$ cat src/rtl/cpu_clk_ctrl_pkg.sv
// rtl/cpu_clk_ctrl_pkg.sv - shared state encoding, mode constants and width helper for cpu_clk_ctrl
package cpu_clk_ctrl_pkg;

  typedef enum logic [1:0] {
    ST_IDLE  = 2'd0,
    ST_RUN   = 2'd1,
    ST_BURST = 2'd2,
    ST_HALT  = 2'd3
  } ctrlState_t;

  localparam logic [1:0] MODE_STEP = 2'd0;
  localparam logic [1:0] MODE_SLOW = 2'd1;
  localparam logic [1:0] MODE_FAST = 2'd2;
  localparam logic [1:0] MODE_FULL = 2'd3;

  // Width of a counter that must reach n-1; never narrower than one bit.
  function automatic int cntWidth(input int n);
    return (n > 1) ? $clog2(n) : 1;
  endfunction

endpackage

$ cat src/rtl/cpu_clk_ctrl_btn_sync_debounce.sv
// rtl/cpu_clk_ctrl_btn_sync_debounce.sv - two-flop sync, debounce and press pulse for an active-low button
module btn_sync_debounce
  import cpu_clk_ctrl_pkg::*;
#(
  parameter int DEB_CYCLES = 240000
) (
  input  logic clk,
  input  logic rstN,
  input  logic btnRaw,
  output logic level,
  output logic press
);

  localparam int CNT_W = cntWidth(DEB_CYCLES);

  logic [1:0]       syncQ;
  logic [CNT_W-1:0] stableCnt;

  // Released (high) is the rest level, so reset never looks like a press.
  always_ff @(posedge clk or negedge rstN) begin
    if (!rstN) begin
      syncQ     <= 2'b11;
      stableCnt <= '0;
      level     <= 1'b1;
      press     <= 1'b0;
    end else begin
      syncQ <= {syncQ[0], btnRaw};
      press <= 1'b0;
      if (syncQ[1] == level) begin
        stableCnt <= '0;
      end else if (stableCnt == CNT_W'(DEB_CYCLES - 1)) begin
        stableCnt <= '0;
        level     <= syncQ[1];
        press     <= level;
      end else begin
        stableCnt <= stableCnt + CNT_W'(1);
      end
    end
  end

endmodule

$ cat src/rtl/cpu_clk_ctrl.sv
// rtl/cpu_clk_ctrl.sv - CPU clock-enable controller with POR, debounce, burst step; CPU_CLK_CTRL_BREAKPOINT_EN adds PC breakpoint
module cpu_clk_ctrl
  import cpu_clk_ctrl_pkg::*;
#(
  parameter int DIV_SLOW   = 6000000,
  parameter int DIV_FAST   = 600000,
  parameter int DIV_W      = 24,
  parameter int DEB_CYCLES = 240000,
  parameter int POR_CYCLES = 65535,
  parameter int STEP_W     = 3
`ifdef CPU_CLK_CTRL_BREAKPOINT_EN
  ,
  parameter int ADDR_W     = 12
`endif
) (
  input  logic              clk,
  input  logic              rstN,
  input  logic              clkBtn,
  input  logic              extRstBtn,
  input  logic [1:0]        modeSel,
  input  logic [STEP_W-1:0] stepCount,
`ifdef CPU_CLK_CTRL_BREAKPOINT_EN
  input  logic [ADDR_W-1:0] pcAddr,
  input  logic [ADDR_W-1:0] bpAddr,
  input  logic              bpValid,
`endif
  output logic              cpuClkEn,
  output logic              cpuRstN,
  output logic              porDone,
  output logic              stepBusy,
  output logic              halted
);

  localparam int POR_W = cntWidth(POR_CYCLES);

  logic [1:0]        modeMeta;
  logic [1:0]        modeSync;
  logic [1:0]        modePrev;
  logic              modeChg;
  logic [POR_W-1:0]  porCnt;
  logic              clkLevel;
  logic              clkPress;
  logic              extLevel;
  logic              extPress;
  logic              stepPress;
  logic [DIV_W-1:0]  divCnt;
  logic [DIV_W-1:0]  divMax;
  logic              divMode;
  logic              divDue;
  logic              pulseDue;
  logic              bpHit;
  logic [STEP_W-1:0] rem;
  ctrlState_t        state;
  ctrlState_t        nextState;

  btn_sync_debounce #(.DEB_CYCLES(DEB_CYCLES)) uClkBtn (
    .clk    (clk),
    .rstN   (rstN),
    .btnRaw (clkBtn),
    .level  (clkLevel),
    .press  (clkPress)
  );

  btn_sync_debounce #(.DEB_CYCLES(DEB_CYCLES)) uExtRstBtn (
    .clk    (clk),
    .rstN   (rstN),
    .btnRaw (extRstBtn),
    .level  (extLevel),
    .press  (extPress)
  );

  assign stepPress = clkPress & ~clkLevel;

  always_ff @(posedge clk or negedge rstN) begin
    if (!rstN) begin
      modeMeta <= MODE_STEP;
      modeSync <= MODE_STEP;
      modePrev <= MODE_STEP;
    end else begin
      modeMeta <= modeSel;
      modeSync <= modeMeta;
      modePrev <= modeSync;
    end
  end

  assign modeChg = (modeSync != modePrev);

  always_ff @(posedge clk or negedge rstN) begin
    if (!rstN) begin
      porCnt  <= '0;
      porDone <= 1'b0;
    end else if (!porDone) begin
      if (porCnt == POR_W'(POR_CYCLES - 1)) begin
        porDone <= 1'b1;
      end else begin
        porCnt <= porCnt + POR_W'(1);
      end
    end
  end

  // The press pulse coincides with the debounced low level, so either holds the CPU in reset.
  always_ff @(posedge clk or negedge rstN) begin
    if (!rstN) begin
      cpuRstN <= 1'b0;
    end else begin
      cpuRstN <= porDone & extLevel & ~extPress;
    end
  end

  assign divMode  = (modeSync == MODE_SLOW) || (modeSync == MODE_FAST);
  assign divMax   = (modeSync == MODE_SLOW) ? DIV_W'(DIV_SLOW - 1) : DIV_W'(DIV_FAST - 1);
  assign divDue   = divMode && (divCnt == divMax);
  assign pulseDue = (modeSync == MODE_FULL) || divDue;

`ifdef CPU_CLK_CTRL_BREAKPOINT_EN
  assign bpHit = bpValid && (pcAddr == bpAddr);
`else
  assign bpHit = 1'b0;
`endif

  // Divider runs in any divided mode so the first pulse lands DIV cycles after the mode settles.
  always_ff @(posedge clk or negedge rstN) begin
    if (!rstN) begin
      divCnt <= '0;
    end else if (!cpuRstN || modeChg || !divMode || divDue) begin
      divCnt <= '0;
    end else begin
      divCnt <= divCnt + DIV_W'(1);
    end
  end

  always_ff @(posedge clk or negedge rstN) begin
    if (!rstN) begin
      rem <= '0;
    end else if ((state == ST_IDLE) && (nextState == ST_BURST)) begin
      rem <= stepCount;
    end else if ((state == ST_BURST) && (rem != '0)) begin
      rem <= rem - STEP_W'(1);
    end
  end

  always_ff @(posedge clk or negedge rstN) begin
    if (!rstN) begin
      state <= ST_IDLE;
    end else begin
      state <= nextState;
    end
  end

  always_comb begin
    nextState = state;
    if (!cpuRstN || modeChg) begin
      nextState = ST_IDLE;
    end else begin
      case (state)
        ST_IDLE: begin
          if (modeSync != MODE_STEP) begin
            nextState = ST_RUN;
          end else if (stepPress) begin
            nextState = ST_BURST;
          end
        end
        ST_RUN: begin
          if (modeSync == MODE_STEP) begin
            nextState = ST_IDLE;
          end else if (pulseDue && bpHit) begin
            nextState = ST_HALT;
          end
        end
        ST_BURST: begin
          if (rem == '0) begin
            nextState = ST_IDLE;
          end
        end
        ST_HALT: begin
          if (stepPress) begin
            nextState = ST_RUN;
          end
        end
        default: nextState = ST_IDLE;
      endcase
    end
  end

  // In HALT the press itself is the single released pulse; the breakpoint compare is bypassed.
  always_comb begin
    cpuClkEn = 1'b0;
    if (cpuRstN && !modeChg) begin
      case (state)
        ST_RUN:   cpuClkEn = pulseDue && !bpHit;
        ST_BURST: cpuClkEn = 1'b1;
        ST_HALT:  cpuClkEn = stepPress;
        default:  cpuClkEn = 1'b0;
      endcase
    end
  end

  assign stepBusy = (state == ST_BURST);

`ifdef CPU_CLK_CTRL_BREAKPOINT_EN
  assign halted = (state == ST_HALT);
`else
  assign halted = 1'b0;
`endif

endmodule
$ cat config.mk
export PLATFORM = asap7
export DESIGN_NAME = cpu_clk_ctrl
export DESIGN_NICKNAME = d
export VERILOG_FILES = /design/src/rtl/cpu_clk_ctrl_pkg.sv /design/src/rtl/cpu_clk_ctrl_btn_sync_debounce.sv /design/src/rtl/cpu_clk_ctrl.sv
export SDC_FILE = /design/constraint.sdc
export NUM_CORES = 1
export LEC_CHECK = 0
export BUFFER_PORTS_ARGS = -buffer_cell BUFx2_ASAP7_75t_R
export CAP_MARGIN = 30
export CORE_MARGIN = 1.2
export CORE_UTILIZATION = 60
export CORNER = TC
export CTS_CLUSTER_DIAMETER = 40
export CTS_CLUSTER_SIZE = 24
export DETAILED_ROUTE_END_ITERATION = 16
export GPL_TIMING_DRIVEN = 0
export HOLD_SLACK_MARGIN = 3.0
export PLACE_DENSITY = 0.79
export SYNTH_ARGS = -nofsm -noshare
export SYNTH_HDL_FRONTEND = slang
export SYNTH_SLANG_ARGS = --single-unit
$ cat constraint.sdc
# times in ps, capacitances in fF
create_clock -name clk -period 370 [get_ports clk]
set_input_delay 18.5 -clock clk [delete_from_list [all_inputs] [get_ports clk]]
set_output_delay 18.5 -clock clk [all_outputs]
set_load 5 [all_outputs]
==> results of run 1 <==
-- cell type report --
cell class              instances  share of cell area
well taps                      76              0.0275
repair buffers                 52              0.0565
inverters                      32              0.0174
multi-input cells             281               0.360
tie cells                      98              0.0532
plain buffers                   9             0.00814
flip-flops and latches         97               0.456
clock buffers                  14              0.0188
clock inverters                 2             0.00235
-- routing by layer --
layer / up-vias / track usage / wire length, um
M7: - / 0 / 0
M6: 0 / 0 / 0
M5: 0 / 0.0225 / 20
M4: 20 / 0.0204 / 94
M3: 223 / 0.173 / 570
M2: 2535 / 0.191 / 398
M1: 1670 / - / -
-- Yosys cell counts (5+ instances only) --
| master | count |
|---|---|
| AND4x1 | 18 |
| OA21x2 | 6 |
| BUFx2 | 10 |
| OR4x1 | 17 |
| OR2x2 | 19 |
| AND3x1 | 45 |
| NAND2x1 | 36 |
| OR5x1 | 9 |
| XOR2x2 | 28 |
| OR3x1 | 37 |
| DFFASRHQNx1 | 97 |
| INVx1 | 32 |
| AND2x2 | 18 |
| AOI21x1 | 5 |
| NOR2x1 | 9 |
| OAI21x1 | 20 |
-- cell families (layout without fill, tap and decap cells) --
logic type      Yosys count  after routing  synth area share
simple gates            212            212             0.287
flops                    97             97             0.541
buf+inv                  42            109            0.0313
compound gates           37             37            0.0635
xor+xnor                 32             32            0.0755
other cells               2             98           0.00129
-- report_power, final --
| group | switching [mW] | internal (mW) |
|---|---|---|
| clock network | 0.101 | 0.0731 |
| registers | 0.00346 | 0.183 |
| logic | 0.0202 | 0.0128 |
| total | 0.125 | 0.268 |
-- state kept, by name (all words and copies together) (netlist names), 2 cells and up --
register and cells:
divCnt 24, modeMeta 2, modePrev 2, modeSync 2, porCnt 16, rem 3
state 2, uClkBtn.stableCnt 18, uClkBtn.syncQ 2, uExtRstBtn.stableCnt 18, uExtRstBtn.syncQ 2
-- path summary, 6_finish.rpt --
| check | start | to | slack, ps |
|---|---|---|---|
| worst max-delay path | porCnt[4] | porCnt[14] | 6 |
| worst min register to register | modeMeta[0] | modeSync[0] | 44 |
| worst min-delay path | stepCount[0] | rem[0] | 9 |
| worst max register to register | porCnt[4] | porCnt[14] | 6 |
| max in group asynchronous | rstN | uExtRstBtn.syncQ[1] | 253 |
| min in group asynchronous | rstN | divCnt[20] | 13 |
-- through the flow --
step                setup slack, ps  total power, mW
detailed placement             18.2            0.221
floorplan                      35.7            0.209
finish                         6.23            0.393
CTS                            8.99            0.395
global placement               22.0            0.218
global route                0.00949            0.407
-- critical path, delay by kind of cell (launching register included) --
family                    cells  cell delay (ps)
xor gates and xnor gates      1               36
DFF                           1               76
and+or+nand+nor               4              234
-- repair_timing --
action / 4_1_cts / 5_1_grt
setup endpoints to repair: 1 / 1
endpoints found under the hold margin: 60 / 0
setup buffers: 7 / 1
hold buffers: 30 / 0
resized for setup: 0 / 1
pin swaps: 1 / 0
==> out/results.tsv, run 1 <==
metric	value	unit
status	complete, no violations	
Clock Skew	8.07	ps
post-synth top area share	0.541	
crit end category	flip-flop	
VDD IR-drop max	2.16	mV
clk buf depth	2	
final period utilization	0.983	
die area	170	sq um
Slowest-stage cell, CP	DFFASRHQNx1	
measured slew at the worst slew-check pin	95.2	ps
cell area after layout	80.6	sq um
Hold Vio Cnt, Final	0	
post-layout min period	364	ps
WP data arrival	417	ps
CTS tree	done	
# IOs	14	
worst r2r path cells	5	
Gate Count Post-Synth	422	
RSZ-0062 raised after global routing	false	
worst path cell trace	OR5x1 -> OR4x1 -> OR5x1 -> OR3x1 -> XOR2x2	
core area	109	sq um
Yosys reg bits	97	
Synth area leader	DFFASRHQNx1	
final core occ	0.742	
Final ANT Viol Nets	0	
number of diodes	0	
Initial DRT Pass Iterations	3	
routability cong.	0.532	
Leak	55.4	nW
Area after DPL	76.0	sq um
Syn. warnings	1	
Layout Cells excl Fill	661	
register area share after synthesis	0.541	
ys async rst share	1.00	
final wirelength	1080	um
most common flop cell mapped by yosys	DFFASRHQNx1	
initial core utilization	0.626	
CTS buffer count	9	
Detailed Route Iter0 Violations	161	
f_max	2.75	GHz
die extent in y	13.0	um
worst hold stages	6	
setup TNS	0	ps
max_cap viols	0	
# setup viols final	0	
Slew Limit Headroom	0.702	
via count	4448	
Die W	13.0	um
vias in the first global route	4148	
grt total ovfl	0	
Clk Latency, worst-skew pair	69	ps
Setup crit start kind	flip-flop	
GR Util All Layers	0.0832	
Crit Path Max Fanout	5	
worst hold slack	8.99	ps
Required @ worst endpoint	424	ps
layout cell share with drive strength beyond 1	0.263	
Layout Nets	589	
Power Density	4880	mW/mm^2
Root Driver	BUFx2	
H-tree levels	3	
std cell rows	38	
register area	36.8	sq um
Clk pin slew, worst setup/hold paths	46	ps
Clock Sinks	97	
# fillers	517	
multi-input logic area	29.0	sq um
largest net degree at the start of global routing	45	
synth top area cells	DFFASRHQNx1 (54%), XOR2x2 (6.6%), AND3x1 (5.8%)	
HP Class	input pin to flip-flop	
synthesized area per cell	0.161	sq um
Detailed Place HPWL	760	um
drt drc	0	
Synth-to-Final Area Change	18.5	%
Netlist cell types	25	
Routed wire per std cell	1.64	um
dpl cells	608	
Final Max Slew Viols	0	
Setup CP Type	flip-flop to flip-flop	
global-route wire length before repair	1860	um
Crit path largest cell delay	76	ps
commonest cells after routing, fill and taps aside	DFFASRHQNx1 (97), TIEHIx1 (97), BUFx2 (59)	
Synth Cell Area	68.0	sq um
port bufs	12	
vias per std cell	6.73	
cell mode on critical path	OR5x1	
(Power assumes the default switching activity.)
==> run 2: changes to the inputs <==
--- a/config.mk
+++ b/config.mk
@@ -18,2 +18,3 @@
 export PLACE_DENSITY = 0.79
+export RECOVER_POWER = 25
 export SYNTH_ARGS = -nofsm -noshare
==> constraint.sdc (replaced) <==
# times in ps, capacitances in fF
create_clock -name clk -period 370 [get_ports clk]
set_input_delay 55.5 -clock clk [delete_from_list [all_inputs] [get_ports clk]]
set_output_delay 55.5 -clock clk [all_outputs]
set_load 5 [all_outputs]
==> run 2 against run 1 <==
Against the previous run:
- the run now ends with negative setup slack unresolved
- sequential power is essentially flat
- wire length shrank 2.4%
- die area is the same
- register-to-register slack is essentially flat
- worst setup slack lost 15 ps
- combinational power shrank 11%
- critical endpoint is now cpuClkEn
- largest cell class unchanged
- first-iteration DRC count grew 14%
==> out/results.tsv, run 2 (synthesized netlist as in run 1, its figures left out) <==
metric	value	unit	change
Setup crit start kind	flip-flop		
die extent in y	13.0	um	unchanged
final wirelength	1060	um	-2.4%
status	complete, but fails checks		
Slowest-stage cell, CP	DFFASRHQNx1		
die area	170	sq um	unchanged
measured slew at the worst slew-check pin	162	ps	+66.6 ps
Detailed Place HPWL	760	um	unchanged
total power	390	uW	-0.80%
pre-CTS setup slack	-13.6	ps	-31.8 ps
worst path bufs/invs	1		+1
initial core utilization	0.626		unchanged
PnR worst setup slack	-9.27	ps	-15.5 ps
H-tree levels	3		unchanged
Required @ worst endpoint	315	ps	-109 ps
# IOs	14		unchanged
Clock Skew	8.21	ps	+0.137 ps
std cell rows	38		unchanged
core area	109	sq um	unchanged
Detailed Route Iter0 Violations	184		+14%
Leak	54.6	nW	-1.6%
Final Max Slew Viols	0		unchanged
Slew Limit Headroom	0.494		-0.208
Die W	13.0	um	unchanged
HP Class	input pin to flip-flop		
failing checks	negative setup slack		
layout cell share with drive strength beyond 1	0.248		-0.0154
max FFs per register	24		unchanged
max_cap viols	0		unchanged
Synth-to-Final Area Change	16.9	%	
f_max	2.64	GHz	-4.1%
global-route wire length before repair	1820	um	-2.4%
Clock Sinks	97		unchanged
Crit path largest cell delay	76	ps	about the same
Root Driver	BUFx2		
Net Sw Frac	0.319		+0.00142
Top reg by flops	divCnt		
Routed wire per std cell	1.63	um	-0.60%
Hold Vio Cnt, Final	0		unchanged
Clock Power Share	0.448		+0.005
Clk Latency, worst-skew pair	69	ps	about the same
vias in the first global route	4055		-2.2%
largest net degree at the start of global routing	45		unchanged
grt total ovfl	0		unchanged
CTS buffer count	9		unchanged
switching pwr	124	uW	-0.36%
Regs by FF count	divCnt (24), uClkBtn.stableCnt (18), uExtRstBtn.stableCnt (18)		
crit end category	output port		
Power Density	4910	mW/mm^2	+0.54%
RSZ-0062 raised after global routing	true		
Clk pin slew, worst setup/hold paths	47	ps	about the same
combinational share of power	0.075		-0.009
CTS tree	done		
Pint	266	uW	-1.0%
Initial DRT Pass Iterations	3		unchanged
Setup CP Type	flip-flop to output port		
GR Util All Layers	0.0807		-0.00259
VDD IR-drop max	2.17	mV	+0.71%
port bufs	12		unchanged
routability cong.	0.532		unchanged
Seq pwr share	0.477		+0.004
via count	4354		-2.1%
Crit path max-delay family	simple AND/OR/NAND/NOR gates		
final period utilization	1.03		+0.0419
post-layout min period	379	ps	+15.5 ps
drt drc	0		unchanged
Final ANT Viol Nets	0		unchanged
commonest cells after routing, fill and taps aside	DFFASRHQNx1 (97), TIEHIx1 (97), BUFx2 (45), AND3x1 (45), OR3x1 (37)		
WP data arrival	324	ps	-94 ps
vias per std cell	6.71		-0.30%
Layout Nets	577		-2.0%
worst path cell trace	OR5x1 -> OR2x2 -> AO21x1 -> AO211x2 -> AOI211x1 -> BUFx3		
clk buf depth	2		unchanged
number of diodes	0		unchanged
Crit Path Max Fanout	3		-2
# setup viols final	1		+1
[run 2: cell count changes in the layout (fill, tap and decap cells not counted)]
cell | previous run | this run
BUFx16f | 1 | 0
BUFx3 | 10 | 13
BUFx2 | 59 | 45
[run 2: final timing paths]
kind | from | end | slack (ps) | cells past startpoint
worst min register to register | modeMeta[0] | modeSync[0] | 44 | 1
worst max-delay path | divCnt[3] | cpuClkEn | -9 | 6
worst min-delay path | modeSel[1] | modeMeta[1] | 13 | 3
worst max register to register | porCnt[4] | porCnt[14] | 6 | 5
max in group asynchronous | rstN | uExtRstBtn.syncQ[0] | 176 | 5
min in group asynchronous | rstN | divCnt[20] | 38 | 4
[run 2: what timing repair did]
| action | 4_1_cts | 5_1_grt |
|---|---|---|
| hold buffers | 13 | 1 |
| hold endpoints to repair | 29 | 8 |
| endpoints found under the setup margin | 1 | 1 |
| pin swaps | 1 | 0 |
| gates cloned | 0 | 0 |
| setup buffers | 9 | 3 |
| resized for setup | 1 | 0 |
[run 2: area by class of cell]
| type | instances | area, sq um |
|---|---|---|
| plain buffers | 9 | 0.656 |
| clock buffers | 14 | 1.52 |
| clock inverters | 2 | 0.190 |
| fillers | 529 | 29.1 |
| inverters | 32 | 1.40 |
| multi-input cells | 281 | 29.0 |
| flip-flops and latches | 97 | 36.8 |
| well taps | 76 | 2.22 |
| tie cells | 98 | 4.29 |
| repair buffers | 40 | 3.47 |
[run 2: per-stage QoR]
stage	area, sq um	TNS, ps	util	hold slack [ps]	cells
floorplan	72.2	0	-	28.8	518
global placement	75.2	-10.2	0.693	47.2	606
detailed placement	76.0	-13.6	0.700	47.3	608
CTS	79.4	-12.9	0.731	4.26	645
global route	79.5	-27.3	0.732	4.72	649
finish	79.5	-9.27	0.732	12.5	649
[run 2: power groups by stage]
stage          Clock (mW)  Combinational, mW  Sequential, mW
3_3_place_gp            0             0.0242           0.193
4_1_cts             0.177             0.0299           0.186
2_1_floorplan           0             0.0163           0.193
6_report            0.175             0.0294           0.186
3_5_place_dp            0             0.0271           0.193
5_1_grt             0.185             0.0316           0.186
[run 2: routing by layer]
layer	vias to the layer above	track usage	routed length, um
M7	-	0	0
M6	0	0	0
M5	0	0.0217	18
M4	15	0.0204	91
M3	209	0.165	546
M2	2484	0.188	401
M1	1646	-	-
[run 2: worst register-to-register path: stages, from the launching register on]
cell and delay [ps]:
DFFASRHQNx1 76, OR5x1 65, OR4x1 59, OR5x1 71, OR3x1 41, XOR2x2 36
==> run 3: changes to the inputs <==
PLACE_DENSITY = 0.88   (was 0.79)
==> run 3 against run 2 <==
Against the previous run:
- design area about the same
- via count up 0.34%
- wire length up 2.2%
- final cell count grew 0.46%
- sequential power is essentially flat
- clock skew fell by 0.18 ps
- combinational power decreased by 2%
- fmax is 0.44% lower
- the run still ends with negative setup slack unresolved
- power decreased by 5.1%
- non-clock buffer count is 3 higher
- first-iteration DRC count fell by 13%
- register-to-register slack improved by 2 ps
- largest power group unchanged
==> out/results.tsv, run 3 (synthesized netlist as in run 1, its figures left out) <==
metric	value	unit	change
status	complete, but fails checks		
failing checks	negative setup slack		
number of diodes	0		unchanged
Leak	53.6	nW	-1.8%
f_max	2.62	GHz	-0.44%
multi-input logic area	29.0	sq um	unchanged
CTS buffer count	9		unchanged
Synth-to-Final Area Change	16.9	%	about the same
Clock Sinks	97		unchanged
crit end category	output port		
Regs by FF count	divCnt (24), uClkBtn.stableCnt (18), uExtRstBtn.stableCnt (18)		
die extent in y	13.0	um	unchanged
cell area after layout	79.4	sq um	about the same
# fillers	514		-2.8%
Top reg by flops	divCnt		
PnR worst setup slack	-11.0	ps	-1.69 ps
Slew Limit Headroom	0.411		-0.0830
via count	4369		+0.34%
Power Density	4660	mW/mm^2	-5.1%
vias in the first global route	4165		+2.7%
total power	370	uW	-5.1%
Slowest-stage cell, CP	DFFASRHQNx1		
Clk Latency, worst-skew pair	72	ps	+3 ps
Hold Vio Cnt, Final	0		unchanged
Die W	13.0	um	unchanged
grt total ovfl	0		unchanged
global-route wire length before repair	1840	um	+1.5%
vias per std cell	6.70		-0.12%
initial core utilization	0.626		unchanged
measured slew at the worst slew-check pin	188	ps	+26.5 ps
commonest cells after routing, fill and taps aside	DFFASRHQNx1 (97), TIEHIx1 (97), BUFx2 (48)		
Final Max Slew Viols	0		unchanged
Crit path largest cell delay	72	ps	-3 ps
std cell rows	38		unchanged
RSZ-0062 raised after global routing	true		
Detailed Place HPWL	760	um	about the same
WP data arrival	325	ps	+2 ps
pre-CTS setup slack	-9.99	ps	+3.61 ps
final wirelength	1080	um	+2.2%
GR Util All Layers	0.0820		+0.00132
Initial DRT Pass Iterations	4		+1
layout cell share with drive strength beyond 1	0.252		+0.00392
H-tree levels	3		unchanged
Routed wire per std cell	1.66	um	+1.7%
final period utilization	1.03		+0.00456
Setup CP Type	flip-flop to output port		
max_cap viols	0		unchanged
Setup crit start kind	flip-flop		
port bufs	12		unchanged
core area	109	sq um	unchanged
Root Driver	BUFx2		
Clock Skew	8.02	ps	-0.181 ps
Clk pin slew, worst setup/hold paths	52	ps	+6 ps
Detailed Route Iter0 Violations	160		-13%
# IOs	14		unchanged
Required @ worst endpoint	315	ps	about the same
worst hold slack	10.1	ps	-2.46 ps
CTS tree	done		
routability cong.	0.547		+2.7%
worst path cell trace	OR5x1 -> OR2x2 -> AO21x1 -> AO211x2 -> AOI211x1 -> BUFx3		
Crit Path Max Fanout	2		-1
register area	36.8	sq um	unchanged
Layout Nets	580		+0.52%
drt drc	0		unchanged
HP Class	input pin to flip-flop		
Final ANT Viol Nets	0		unchanged
post-layout min period	381	ps	+1.69 ps
max FFs per register	24		unchanged
clk buf depth	2		unchanged
die area	170	sq um	unchanged
largest net degree at the start of global routing	41		-8.9%
VDD IR-drop max	2.35	mV	+8.1%
# setup viols final	1		unchanged
Area after DPL	76.0	sq um	unchanged
## run 3: changes by cell type in the layout (fill, tap and decap cells not counted), sizes merged
cell	delta
INV	+3
BUF	-2
CKINVDC	+2
## run 3: stage by stage
step	utilization	setup TNS, ps	instances
2_1_floorplan	-	0	518
3_3_place_gp	0.693	-6.41	606
3_5_place_dp	0.700	-9.99	608
4_1_cts	0.733	-14.3	646
5_1_grt	0.732	-26.6	652
6_report	0.732	-11.0	652
## run 3: what timing repair did
item	in CTS	in global routing
endpoints found under the hold margin	25	4
gates resized for setup	1	0
pin swaps	1	1
hold buffers	13	4
setup buffers	10	2
endpoints found under the setup margin	1	2
## run 3: routing by layer
| layer | track usage | wire, um |
|---|---|---|
| M7 | 0 | 0 |
| M5 | 0.0234 | 19 |
| M4 | 0.0171 | 109 |
| M3 | 0.176 | 589 |
| M2 | 0.184 | 362 |
| M6 | 0 | 0 |
## run 3: worst paths after layout
path	start	to	slack, ps	cells after the start
max	divCnt[0]	cpuClkEn	-11	6
min	stepCount[0]	rem[0]	10	4
max reg2reg	porCnt[2]	porCnt[14]	9	5
min reg2reg	uClkBtn.syncQ[0]	uClkBtn.syncQ[1]	40	1
max in group asynchronous	rstN	uExtRstBtn.level	233	3
min in group asynchronous	rstN	uClkBtn.stableCnt[5]	17	3
## run 3: report_power, final
group,switching (mW),internal [mW]
Sequential,0.00354,0.182
Clock,0.117,0.0383
Combinational,0.0196,0.00918
## run 3: critical path: cells and delay by family (launching register included)
family	cells	cell delay, ps
buf+inv	1	28
simple gates	2	83
compound gates	3	69
flops	1	72
## run 3: layout make-up
type | count | share of cell area
repair buffers | 43 | 0.0418
tie cells | 98 | 0.0540
multi-input cells | 281 | 0.365
clock inverters | 7 | 0.0147
well taps | 76 | 0.0279
flip-flops and latches | 97 | 0.463
inverters | 32 | 0.0176
plain buffers | 9 | 0.00826
clock buffers | 9 | 0.00826
